===== src/rtl/mem_wb_elastic_regs.sv =====
// mem_wb_elastic_regs: MEM/WB pipeline register with a valid/ready handshake,
// a two-entry skid buffer (head + skid), flush, x0 write suppression and a
// retired-write counter. The writeback mux is resolved at capture time.
// Optional feature: define MEM_WB_FWD_EN to add a combinational forwarding
// port (fwd_src_id / fwd_hit / fwd_data) over the buffered entries.
//
// Handshake: a transfer happens on a rising edge where valid && ready are
// both high. in_ready depends only on the stored count and reset. out_valid
// depends only on the stored count. Once out_valid is high, the head stays
// stable until it is consumed or flushed.
module mem_wb_elastic_regs #(
  parameter int DATA_WIDTH   = 64,
  parameter int REG_ID_WIDTH = 5,
  parameter int COUNT_WIDTH  = 32
) (
  input  logic                    clk,
  input  logic                    reset,
  input  logic                    flush,
  input  logic                    in_valid,
  output logic                    in_ready,
  input  logic [DATA_WIDTH-1:0]   alu_in,
  input  logic [DATA_WIDTH-1:0]   mem_data_in,
  input  logic [REG_ID_WIDTH-1:0] dest_in,
  input  logic [1:0]              wb_control_in,
  output logic                    out_valid,
  input  logic                    out_ready,
  output logic [DATA_WIDTH-1:0]   wb_data_out,
  output logic [REG_ID_WIDTH-1:0] dest_out,
  output logic                    reg_write_out,
`ifdef MEM_WB_FWD_EN
  input  logic [REG_ID_WIDTH-1:0] fwd_src_id,
  output logic                    fwd_hit,
  output logic [DATA_WIDTH-1:0]   fwd_data,
`endif
  output logic [COUNT_WIDTH-1:0]  retire_count
);

  // The occupancy count is the FSM state: EMPTY (0), ONE (1), FULL (2).
  typedef enum logic [1:0] {
    S_EMPTY = 2'd0,
    S_ONE   = 2'd1,
    S_FULL  = 2'd2
  } state_t;

  state_t                  state_q, state_d;
  logic [DATA_WIDTH-1:0]   head_data_q, head_data_d;
  logic [REG_ID_WIDTH-1:0] head_dest_q, head_dest_d;
  logic                    head_rw_q, head_rw_d;
  logic [DATA_WIDTH-1:0]   skid_data_q, skid_data_d;
  logic [REG_ID_WIDTH-1:0] skid_dest_q, skid_dest_d;
  logic                    skid_rw_q, skid_rw_d;
  logic [COUNT_WIDTH-1:0]  retire_q, retire_d;

  logic                    head_valid;
  logic                    accept;
  logic                    consume;
  logic [DATA_WIDTH-1:0]   cap_data;
  logic                    cap_rw;

  assign head_valid = (state_q != S_EMPTY);
  assign in_ready   = !reset && (state_q != S_FULL);
  assign accept     = in_valid && in_ready;
  assign consume    = head_valid && out_ready;

  // Resolve the writeback mux and x0 suppression on the way in.
  always_comb begin
    cap_data = wb_control_in[0] ? mem_data_in : alu_in;
    cap_rw   = wb_control_in[1] && (dest_in != '0);
  end

  // State register: occupancy, both entries and the retire counter.
  always_ff @(posedge clk) begin
    if (reset) begin
      state_q     <= S_EMPTY;
      head_data_q <= '0;
      head_dest_q <= '0;
      head_rw_q   <= 1'b0;
      skid_data_q <= '0;
      skid_dest_q <= '0;
      skid_rw_q   <= 1'b0;
      retire_q    <= '0;
    end else begin
      state_q     <= state_d;
      head_data_q <= head_data_d;
      head_dest_q <= head_dest_d;
      head_rw_q   <= head_rw_d;
      skid_data_q <= skid_data_d;
      skid_dest_q <= skid_dest_d;
      skid_rw_q   <= skid_rw_d;
      retire_q    <= retire_d;
    end
  end

  // Next-state logic: FIFO ordering of head/skid; flush empties the buffer
  // and drops a same-cycle accept (entry data may linger but is masked).
  always_comb begin
    state_d     = state_q;
    head_data_d = head_data_q;
    head_dest_d = head_dest_q;
    head_rw_d   = head_rw_q;
    skid_data_d = skid_data_q;
    skid_dest_d = skid_dest_q;
    skid_rw_d   = skid_rw_q;
    case (state_q)
      S_EMPTY: begin
        if (accept) begin
          head_data_d = cap_data;
          head_dest_d = dest_in;
          head_rw_d   = cap_rw;
          state_d     = S_ONE;
        end
      end
      S_ONE: begin
        if (accept && consume) begin
          head_data_d = cap_data;
          head_dest_d = dest_in;
          head_rw_d   = cap_rw;
        end else if (accept) begin
          skid_data_d = cap_data;
          skid_dest_d = dest_in;
          skid_rw_d   = cap_rw;
          state_d     = S_FULL;
        end else if (consume) begin
          state_d = S_EMPTY;
        end
      end
      S_FULL: begin
        if (consume) begin
          head_data_d = skid_data_q;
          head_dest_d = skid_dest_q;
          head_rw_d   = skid_rw_q;
          state_d     = S_ONE;
        end
      end
      default: state_d = S_EMPTY;
    endcase
    if (flush) begin
      state_d = S_EMPTY;
    end
  end

  // Retire counter: a consumed head with a write enable counts, even on flush.
  always_comb begin
    retire_d = retire_q;
    if (consume && head_rw_q) begin
      retire_d = retire_q + {{(COUNT_WIDTH-1){1'b0}}, 1'b1};
    end
  end

  // Output logic: head fields, forced to zero while empty.
  always_comb begin
    out_valid     = head_valid;
    wb_data_out   = head_valid ? head_data_q : '0;
    dest_out      = head_valid ? head_dest_q : '0;
    reg_write_out = head_valid && head_rw_q;
    retire_count  = retire_q;
  end

`ifdef MEM_WB_FWD_EN
  // Forwarding lookup: the younger skid entry takes priority over the head.
  always_comb begin
    fwd_hit  = 1'b0;
    fwd_data = '0;
    if (fwd_src_id != '0) begin
      if ((state_q == S_FULL) && skid_rw_q && (skid_dest_q == fwd_src_id)) begin
        fwd_hit  = 1'b1;
        fwd_data = skid_data_q;
      end else if (head_valid && head_rw_q && (head_dest_q == fwd_src_id)) begin
        fwd_hit  = 1'b1;
        fwd_data = head_data_q;
      end
    end
  end
`endif

endmodule

===== config.mk =====
export PLATFORM = asap7
export DESIGN_NAME = mem_wb_elastic_regs
export DESIGN_NICKNAME = d
export VERILOG_FILES = /design/src/rtl/mem_wb_elastic_regs.sv
export SDC_FILE = /design/constraint.sdc
export NUM_CORES = 1
export LEC_CHECK = 0
export ABC_AREA = 1
export BUFFER_PORTS_ARGS = -buffer_cell BUFx4_ASAP7_75t_R
export CORE_ASPECT_RATIO = 0.75
export CORE_MARGIN = 1.5
export CORE_UTILIZATION = 57
export CORNER = WC
export DETAILED_ROUTE_END_ITERATION = 12
export GPL_ROUTABILITY_DRIVEN = 0
export GPL_TIMING_DRIVEN = 0
export PLACE_DENSITY_LB_ADDON = 0.12
export SETUP_SLACK_MARGIN = 2.0
export SKIP_CTS_REPAIR_TIMING = 1
export SLEW_MARGIN = 40
export SYNTH_ARGS = -nofsm -noshare
export SYNTH_HDL_FRONTEND = slang
export SYNTH_SLANG_ARGS = --single-unit

===== constraint.sdc =====
# times in ps, capacitances in fF
create_clock -name clk -period 456 [get_ports clk]
set_input_delay 0 -clock clk [delete_from_list [all_inputs] [get_ports clk]]
set_output_delay 0 -clock clk [all_outputs]
set_load 2 [all_outputs]

==> results of run 1 <==
[registers in the layout, summed over array words and instances, names as in the netlist]
register and count:
skid_dest_q 5, state_q 2, skid_data_q 64, head_rw_q 1, retire_count 32, head_data_q 64
skid_rw_q 1, head_dest_q 5
[cell type report]
class                           count  area [sq um]  area share
Sequential cell                   174          50.7       0.240
Inverter                          187          8.21      0.0388
Clock inverter                     10         0.948     0.00448
Tap cell                          104          3.03      0.0143
Timing Repair Buffer              549          47.4       0.224
Clock buffer                       22          4.08      0.0193
Multi-Input combinational cell    897          88.3       0.418
Buffer                            104          8.62      0.0408
[critical path, cell delays in order, from the launching register on]
cell and delay, ps:
DFFHQNx1 109, BUFx3 48, NAND2x2 23, BUFx6f 34, BUFx6f 34, AND2x2 33
BUFx4 36
[metrics by stage]
stage	cell area (sq um)	power [mW]	instances	util
global placement	182	0.530	1708	0.684
finish	211	0.854	2047	0.792
floorplan	155	0.488	1363	-
CTS	188	0.814	1740	0.703
detailed placement	182	0.531	1708	0.684
global route	211	0.874	2047	0.792
[routing by layer]
metal	part of all wire	GRT usage	vias to the layer above
M7	0	0	-
M6	0	0	0
M5	0.039	0.0299	4
M4	0.12	0.0423	190
M3	0.50	0.220	988
M2	0.34	0.262	7183
M1	-	-	5490
[cell usage in the layout, fill, tap and decap left out]
| cell | n |
|---|---|
| INVx6 | 3 |
| OR3x1 | 90 |
| INVx3 | 4 |
| NOR3x1 | 9 |
| AND3x4 | 1 |
| NAND2x1 | 107 |
| NAND3x1 | 11 |
| BUFx4 | 242 |
| INVx1 | 185 |
| AO21x1 | 77 |
| BUFx3 | 25 |
| AND2x2 | 134 |
| BUFx4f | 3 |
| AND2x4 | 1 |
| OR4x1 | 2 |
| BUFx10 | 18 |
| OA21x2 | 140 |
| AND3x1 | 12 |
| NOR2x2 | 1 |
| BUFx6f | 13 |
| NOR2x1 | 107 |
| OA211x2 | 3 |
| AOI21x1 | 110 |
| OAI21x1 | 88 |
| INVx2 | 2 |
| NAND2x2 | 3 |
| INVx5 | 3 |
| DFFHQNx1 | 174 |
| XOR2x2 | 1 |
| BUFx2 | 374 |
[worst paths after layout]
kind | startpoint | endpoint | slack [ps] | depth (start not counted)
setup / recovery | state_q[0] | wb_data_out[10] | 5 | 6
hold / removal | reset | skid_data_q[23] | 11 | 5
setup reg to reg | state_q[0] | head_data_q[12] | 5 | 8
hold reg to reg | skid_data_q[48] | skid_data_q[48] | 77 | 1
[power by group through the flow]
stage | Clock, mW | Combinational [mW] | Sequential (mW)
2_1_floorplan | 0 | 0.102 | 0.386
3_3_place_gp | 0 | 0.144 | 0.386
3_5_place_dp | 0 | 0.145 | 0.386
4_1_cts | 0.294 | 0.145 | 0.374
5_1_grt | 0.305 | 0.194 | 0.374
6_report | 0.293 | 0.187 | 0.374
[cell families (layout without fill, tap and decap cells)]
kind of cell,count (synthesis),after routing,share of synthesized area
and+or+nand+nor,478,478,0.280
AOI/OAI and AO/OA,418,418,0.287
buffers and inverters,292,872,0.104
DFF,174,174,0.328
xor gates and xnor gates,1,1,0.00104
==> metrics.yaml, run 1 <==
cts_tree: "done"
drv_slew: 0
fmax_mhz: 2210
final.setup_skew_ps: 8.21
ios: 244
synth.area.top_cells: "DFFHQNx1 33%, OA21x2 9.2%, AOI21x1 8.3%"
comb_power_share: 0.219
cellLeakagePower_nw: 2990
drv_cap: 0
yosys_warnings: 1
powerDensity_mw_per_mm2: 4040
syn_area_per_cell_sq_um: 0.114
crit_type: "flip-flop to primary output"
worstSkewPairLatency_ps: 128
dr_total_vias: 13900
nFillCells: 1274
worstHoldPathType: "primary input to flip-flop"
synth_ff_type: "DFFHQNx1"
power.switching_mw: 0.225
initial_core_util: 0.580
num-nets-final: 2070
drtIter0Drc: 264
startpoint_type: "flip-flop"
vias_per_cell: 6.77
m4_length_microns: 488
ant_nets: 0
period_share: 0.990
worstPathArrival_ps: 451
max_slew_margin: 0.640
worst_ir_drop_vdd_uv: 2120
antenna_cells: 0
cp-end-kind: "primary output"
fin_ws_ps: 4.51
setup-tns-final_ps: 0
cts_max_level: 4
die_w_microns: 22.0
seq_area_frac_synth: 0.328
synthArstFlopShare: 0
ys_top_cells_by_count: "185 x INVx1, 174 x DFFHQNx1, 140 x OA21x2"
period_minus_slack_ps: 451
die_h_microns: 17.3
yosysMostFrequentCell: "INVx1"
internal_power_mw: 0.627
synth_top_area_cell: "DFFHQNx1"
cp_max_fo: 10
setup_violations: 0
grt_max_degree: 17
netlist.area_leader.share: 0.328
rows: 52
drtPass1Iterations: 4
pre_cts_slack_ps: -43.2
cts.sinks: 174
switching_share: 0.263
grtUsageTotal: 0.113
ctsRootBufferMaster: "BUFx4"
die_area_sq_um: 381
clkPwrFrac: 0.343
post-dp-hpwl_microns: 2920
grt_pass1_wl_microns: 5610
pwr-share-seq: 0.438
m2_length_microns: 1410
synth-seq-cells: 174
finalHoldViolations: 0
worst_slew_pin_slew_ps: 115
wire_per_inst_microns: 2.00
overflow: 0
wl_microns: 4090
io_buffers: 241
cp.required_ps: 456
design.core.area_sq_um: 267
syn_nets: 1503
clk_pin_slew_ps: 26
clockBufferDepth: 2
m3_wirelength_microns: 2030
synth.distinct_cells: 23
status: "completed"
syn_to_final_growth_pct: 36.5
hold_ws_ps: 11.3
drcViolationCount: 0
synth_cells: 1363
numCtsBuffers: 17
drive_gt1_frac: 0.500
syn_area_sq_um: 155
grt_pass1_vias: 11200
No activity file was read; power rests on OpenSTA's default activity.
==> run 2, diff against run 1 <==
==> constraint.sdc (replaced) <==
# times in ps, capacitances in fF
create_clock -name clk -period 456 [get_ports clk]
set_input_delay 45.6 -clock clk [delete_from_list [all_inputs] [get_ports clk]]
set_output_delay 45.6 -clock clk [all_outputs]
set_load 2 [all_outputs]
==> run 2 against run 1 <==
Register-to-register slack about the same. Core utilization decreased by 7.1 points. Hold slack got worse by 1.9 ps. Final cell count down 13%. Total power shrank 4.3%. The run now ends with negative setup slack unresolved. Critical path depth fell by 1. Critical endpoint is now wb_data_out[14]. Setup slack worse by 23 ps. Maximum frequency is 4.9% lower. Wire length is 11% lower. Sequential power barely moved. Die area stayed put.
==> metrics.yaml, run 2 (synthesized netlist as in run 1, its figures left out) <==
status: "complete, but fails checks"
violations: "negative setup slack"
initial_core_util: 0.580  # unchanged
total_power_mw: 0.818  # -4.3%
cts.sinks: 174  # unchanged
final_cell_mix: "233 x BUFx4, 184 x INVx1, 174 x DFFHQNx1, 140 x OA21x2, 131 x AND2x2"
die_area_sq_um: 381  # unchanged
syn_to_final_growth_pct: 24.3
clk_pin_slew_ps: 26  # about the same
clockBufferDepth: 2  # unchanged
powerDensity_mw_per_mm2: 4250  # +5.0%
finalHoldViolations: 0  # unchanged
cellLeakagePower_nw: 2770  # -7.4%
vias_per_cell: 6.90  # +1.9%
path_delay_family: "flip-flops"
post-dp-hpwl_microns: 2920  # unchanged
die_w_microns: 22.0  # unchanged
critical_path_buf_inv_count: 3  # -1
drtPass1Iterations: 3  # -1
rows: 52  # unchanged
grt_max_degree: 17  # unchanged
grt_pass1_vias: 11200  # unchanged
nFillCells: 1453  # +14%
startpoint_type: "flip-flop"
grtUsageTotal: 0.113  # unchanged
cp-end-kind: "primary output"
drtIter0Drc: 261  # -1.1%
cp.required_ps: 410  # -46 ps
cp_slowest_stage_delay_ps: 115  # +6 ps
pre_cts_slack_ps: -43.2  # unchanged
ant_nets: 0  # unchanged
period_minus_slack_ps: 475  # +23.4 ps
worstHoldPathType: "primary input to flip-flop"
drv_slew: 0  # unchanged
wire_per_inst_microns: 2.05  # +2.8%
drv_cap: 0  # unchanged
drcViolationCount: 0  # unchanged
worst_ir_drop_vdd_uv: 2200  # +3.5%
design.core.area_sq_um: 267  # unchanged
wl_microns: 3640  # -11%
setup_violations: 65  # +65
worstSkewPairLatency_ps: 127  # about the same
overflow: 0  # unchanged
period_share: 1.04  # +0.0514
max_slew_margin: 0.643  # +0.00285
ios: 244  # unchanged
ctsRootBufferMaster: "BUFx4"
grt_pass1_wl_microns: 5610  # unchanged
crit_path_frequent_cell: "BUFx6f"
dr_total_vias: 12300  # -12%
antenna_cells: 0  # unchanged
fmax_mhz: 2110  # -4.9%
final.setup_skew_ps: 8.13  # -0.0754 ps
drive_gt1_frac: 0.419  # -0.0805
cts_tree: "done"
crit_type: "flip-flop to primary output"
slowest_stage: "DFFHQNx1"
io_buffers: 241  # unchanged
die_h_microns: 17.3  # unchanged
cts_max_level: 4  # unchanged
worstPathArrival_ps: 429  # -22 ps
fin_ws_ps: -18.9  # -23.4 ps
final_common_cell: "BUFx4"
rsz0062_at_grt: "yes"
worst_slew_pin_slew_ps: 114  # -0.911 ps
numCtsBuffers: 17  # unchanged
cp_max_fo: 10  # unchanged
num-nets-final: 1799  # -13%
crit_chain: "NAND2x2 -> BUFx6f -> BUFx6f -> AND2x2 -> BUFx4"
-- run 2: cell types whose count changed in the layout (fill, tap and decap cells not counted) --
cell | before | now
AND2x2 | 134 | 131
BUFx12f | 0 | 1
AND2x4 | 1 | 4
INVx2 | 2 | 3
BUFx6f | 13 | 17
BUFx4f | 3 | 15
BUFx2 | 374 | 99
BUFx4 | 242 | 233
NOR2x2 | 1 | 2
INVx1 | 185 | 184
BUFx3 | 25 | 20
-- run 2: worst paths after layout --
path | endpoint | depth (start not counted) | start | slack [ps]
max | wb_data_out[14] | 5 | state_q[0] | -19
min | skid_data_q[8] | 5 | alu_in[8] | 9
max reg2reg | head_data_q[8] | 8 | state_q[0] | 6
min reg2reg | skid_data_q[22] | 1 | skid_data_q[22] | 77
-- run 2: report_power, final --
part / internal, mW / switching, mW
Sequential: 0.370 / 0.00342
Combinational: 0.0779 / 0.0705
Clock: 0.153 / 0.140
Total: 0.601 / 0.214
-- run 2: routing by layer --
layer | track usage | routed length (microns) | vias up
M7 | 0 | 0 | -
M6 | 0 | 0 | 0
M5 | 0.0299 | 146 | 2
M4 | 0.0423 | 423 | 176
M3 | 0.220 | 1690 | 759
M2 | 0.262 | 1380 | 6366
M1 | - | - | 4949
-- run 2: area by class of cell --
| type | count | area (sq um) | area share |
|---|---|---|---|
| Buffer | 105 | 9.20 | 0.0478 |
| Clock buffer | 22 | 4.08 | 0.0212 |
| Clock inverter | 10 | 0.948 | 0.00492 |
| Inverter | 187 | 8.22 | 0.0427 |
| Multi-Input combinational cell | 898 | 88.7 | 0.461 |
| Sequential cell | 174 | 50.7 | 0.264 |
| Tap cell | 104 | 3.03 | 0.0158 |
| Timing Repair Buffer | 276 | 27.6 | 0.144 |
-- run 2: metrics by stage --
stage / cell area (sq um) / setup TNS (ps) / cells / hold WS [ps] / utilization
after global placement: 182 / -1418 / 1708 / 76.5 / 0.684
after global routing: 193 / -1915 / 1776 / 4.68 / 0.721
after detailed placement: 182 / -1770 / 1708 / 77.6 / 0.684
after floorplan: 155 / 0 / 1363 / 62.7 / -
after CTS: 188 / -7037 / 1740 / -38.2 / 0.703
final: 193 / -825 / 1776 / 9.42 / 0.721
-- run 2: worst reg2reg max path, stage delays in order, from the launching register on --
cell,delay [ps]
DFFHQNx1,117
BUFx2,48
INVx1,19
BUFx3,45
BUFx3,50
OR3x1,49
OA21x2,28
OR3x1,47
AOI21x1,21
==> run 3, diff against run 2 <==
- REMOVE_ABC_BUFFERS: default -> 1
==> run 3 against run 2 <==
The run still ends with negative setup slack unresolved. Hold slack worse by 4.3 ps. Clock skew down 0.14 ps. Cell area up 10%. Via count up 2.5%. Non-clock buffer count up 26. Final cell count up 1.4%. Largest cell class unchanged.
==> metrics.yaml, run 3 (synthesized netlist as in run 1, its figures left out) <==
initial_core_util: 0.580  # unchanged
final_cell_mix: "223 x BUFx4, 181 x INVx1, 172 x DFFHQNx1, 140 x OA21x2, 110 x AOI21x1"
worstSkewPairLatency_ps: 127  # about the same
final_common_cell: "BUFx4"
wire_per_inst_microns: 2.15  # +5.1%
drive_gt1_frac: 0.435  # +0.0162
m3_wirelength_microns: 1890  # +12%
max_slew_margin: 0.623  # -0.0203
design_area_sq_um: 212  # +10%
cp.required_ps: 559  # +148 ps
slowest_stage: "DFFHQNx3"
hold_ws_ps: 5.13  # -4.30 ps
grt_pass1_vias: 10900  # -3.1%
rsz0062_at_grt: "yes"
final_util: 0.794  # +0.0723
nFillCells: 1276  # -12%
fin_ws_ps: -77.0  # -58.1 ps
drv_slew: 0  # unchanged
finalHoldViolations: 0  # unchanged
io_buffers: 243  # +0.83%
grt_pass1_wl_microns: 5400  # -3.7%
rows: 52  # unchanged
r2r_slack_ps: -77  # -83 ps
worst_slew_pin_slew_ps: 121  # +6.50 ps
period_minus_slack_ps: 533  # +58.1 ps
post-dp-hpwl_microns: 2600  # -11%
cp_slowest_stage_delay_ps: 126  # +11 ps
dr_total_vias: 12600  # +2.5%
cellLeakagePower_nw: 3420  # +24%
crit_chain: "INVx2 -> NAND2x2 -> BUFx6f -> AND3x4 -> AOI21x1 -> BUFx3 -> NOR2x2 -> BUFx6f -> BUFx12f -> BUFx12f -> AND2x4 -> NOR2x1"
worstHoldPathType: "primary input to flip-flop"
pre_cts_slack_ps: -254  # -211 ps
overflow: 0  # unchanged
drv_cap: 0  # unchanged
die_area_sq_um: 381  # unchanged
crit_type: "flip-flop to flip-flop"
die_h_microns: 17.3  # unchanged
wl_microns: 3880  # +6.5%
holdCritStartpoint: "reset"
num-nets-final: 1824  # +1.4%
grtUsageTotal: 0.108  # -0.00554
violations: "negative setup slack"
total_power_mw: 0.934  # +14%
cp_max_fo: 7  # -3
place_area_sq_um: 186  # +1.6%
powerDensity_mw_per_mm2: 4410  # +3.9%
final.setup_skew_ps: 8.00  # -0.135 ps
worst_r2r_startpoint: "state_q[1]"
clockBufferDepth: 2  # unchanged
grt_max_degree: 55  # +38
numCtsBuffers: 17  # unchanged
vias_per_cell: 6.97  # +1.1%
ant_nets: 0  # unchanged
ios: 244  # unchanged
cp-end-kind: "flip-flop"
cts_tree: "done"
design.core.area_sq_um: 267  # unchanged
status: "complete, but fails checks"
cts.sinks: 174  # unchanged
m4_length_microns: 449  # +6.1%
cts_max_level: 4  # unchanged
drcViolationCount: 0  # unchanged
worstPathArrival_ps: 636  # +206 ps
syn_to_final_growth_pct: 36.8
antenna_cells: 0  # unchanged
clk_pin_slew_ps: 26  # about the same
die_w_microns: 22.0  # unchanged
setup_violations: 193  # +200%
m2_length_microns: 1400  # +1.4%
fmax_mhz: 1880  # -11%
worstSetupStartpoint: "state_q[1]"
hold-path-cell-count: 4  # -1
startpoint_type: "flip-flop"
ff2ff_path_depth: 12  # +4
ctsRootBufferMaster: "BUFx4"
worst_ir_drop_vdd_uv: 3150  # +43%
drtIter0Drc: 184  # -30%
period_share: 1.17  # +0.127
drtPass1Iterations: 4  # +1
-- run 3: cell types whose count changed in the layout (fill, tap and decap cells not counted), sizes merged --
| cell | previous run | this run |
|---|---|---|
| BUF | 403 | 434 |
| INV | 197 | 191 |
| NOR2 | 109 | 108 |
| CKINVDC | 0 | 1 |
-- run 3: final cells by class --
class	instances	area, sq um	share of cell area
Clock buffer	27	6.23	0.0294
Clock inverter	5	0.714	0.00337
Inverter	187	8.49	0.0401
Multi-Input combinational cell	897	91.6	0.432
Sequential cell	174	50.8	0.240
Tap cell	104	3.03	0.0143
Timing Repair Buffer	407	51.0	0.241
-- run 3: metal layers --
metal / part of all wire / GRT usage / up-vias
M1: - / - / 4997
M2: 0.36 / 0.248 / 6594
M4: 0.12 / 0.0425 / 173
M5: 0.036 / 0.0271 / 4
M3: 0.49 / 0.210 / 789
M7: 0 / 0 / -
M6: 0.00026 / 0 / 0
-- run 3: path summary, 6_finish.rpt --
kind                          end
setup reg to reg  head_data_q[33]
hold reg to reg   skid_data_q[49]
setup / recovery  head_data_q[33]
hold / removal    head_data_q[61]
-- run 3: worst max-delay path, delay by kind of cell, from the launching register on --
kind            cells  cell delay, ps
compound gates      1              33
buf+inv             6             205
flops               1             126
simple gates        5             137
-- run 3: report_power, final --
group / switching (mW) / internal [mW] / total (mW)
sequential: 0.00357 / 0.370 / 0.374
clock: 0.143 / 0.233 / 0.376
combinational: 0.0774 / 0.103 / 0.184
-- run 3: per-stage QoR --
stage | TNS, ps | instances
floorplan | -167518 | 1258
global placement | -286708 | 1605
detailed placement | -26244 | 1665
CTS | -31966 | 1697
global route | -11429 | 1801
finish | -8786 | 1801
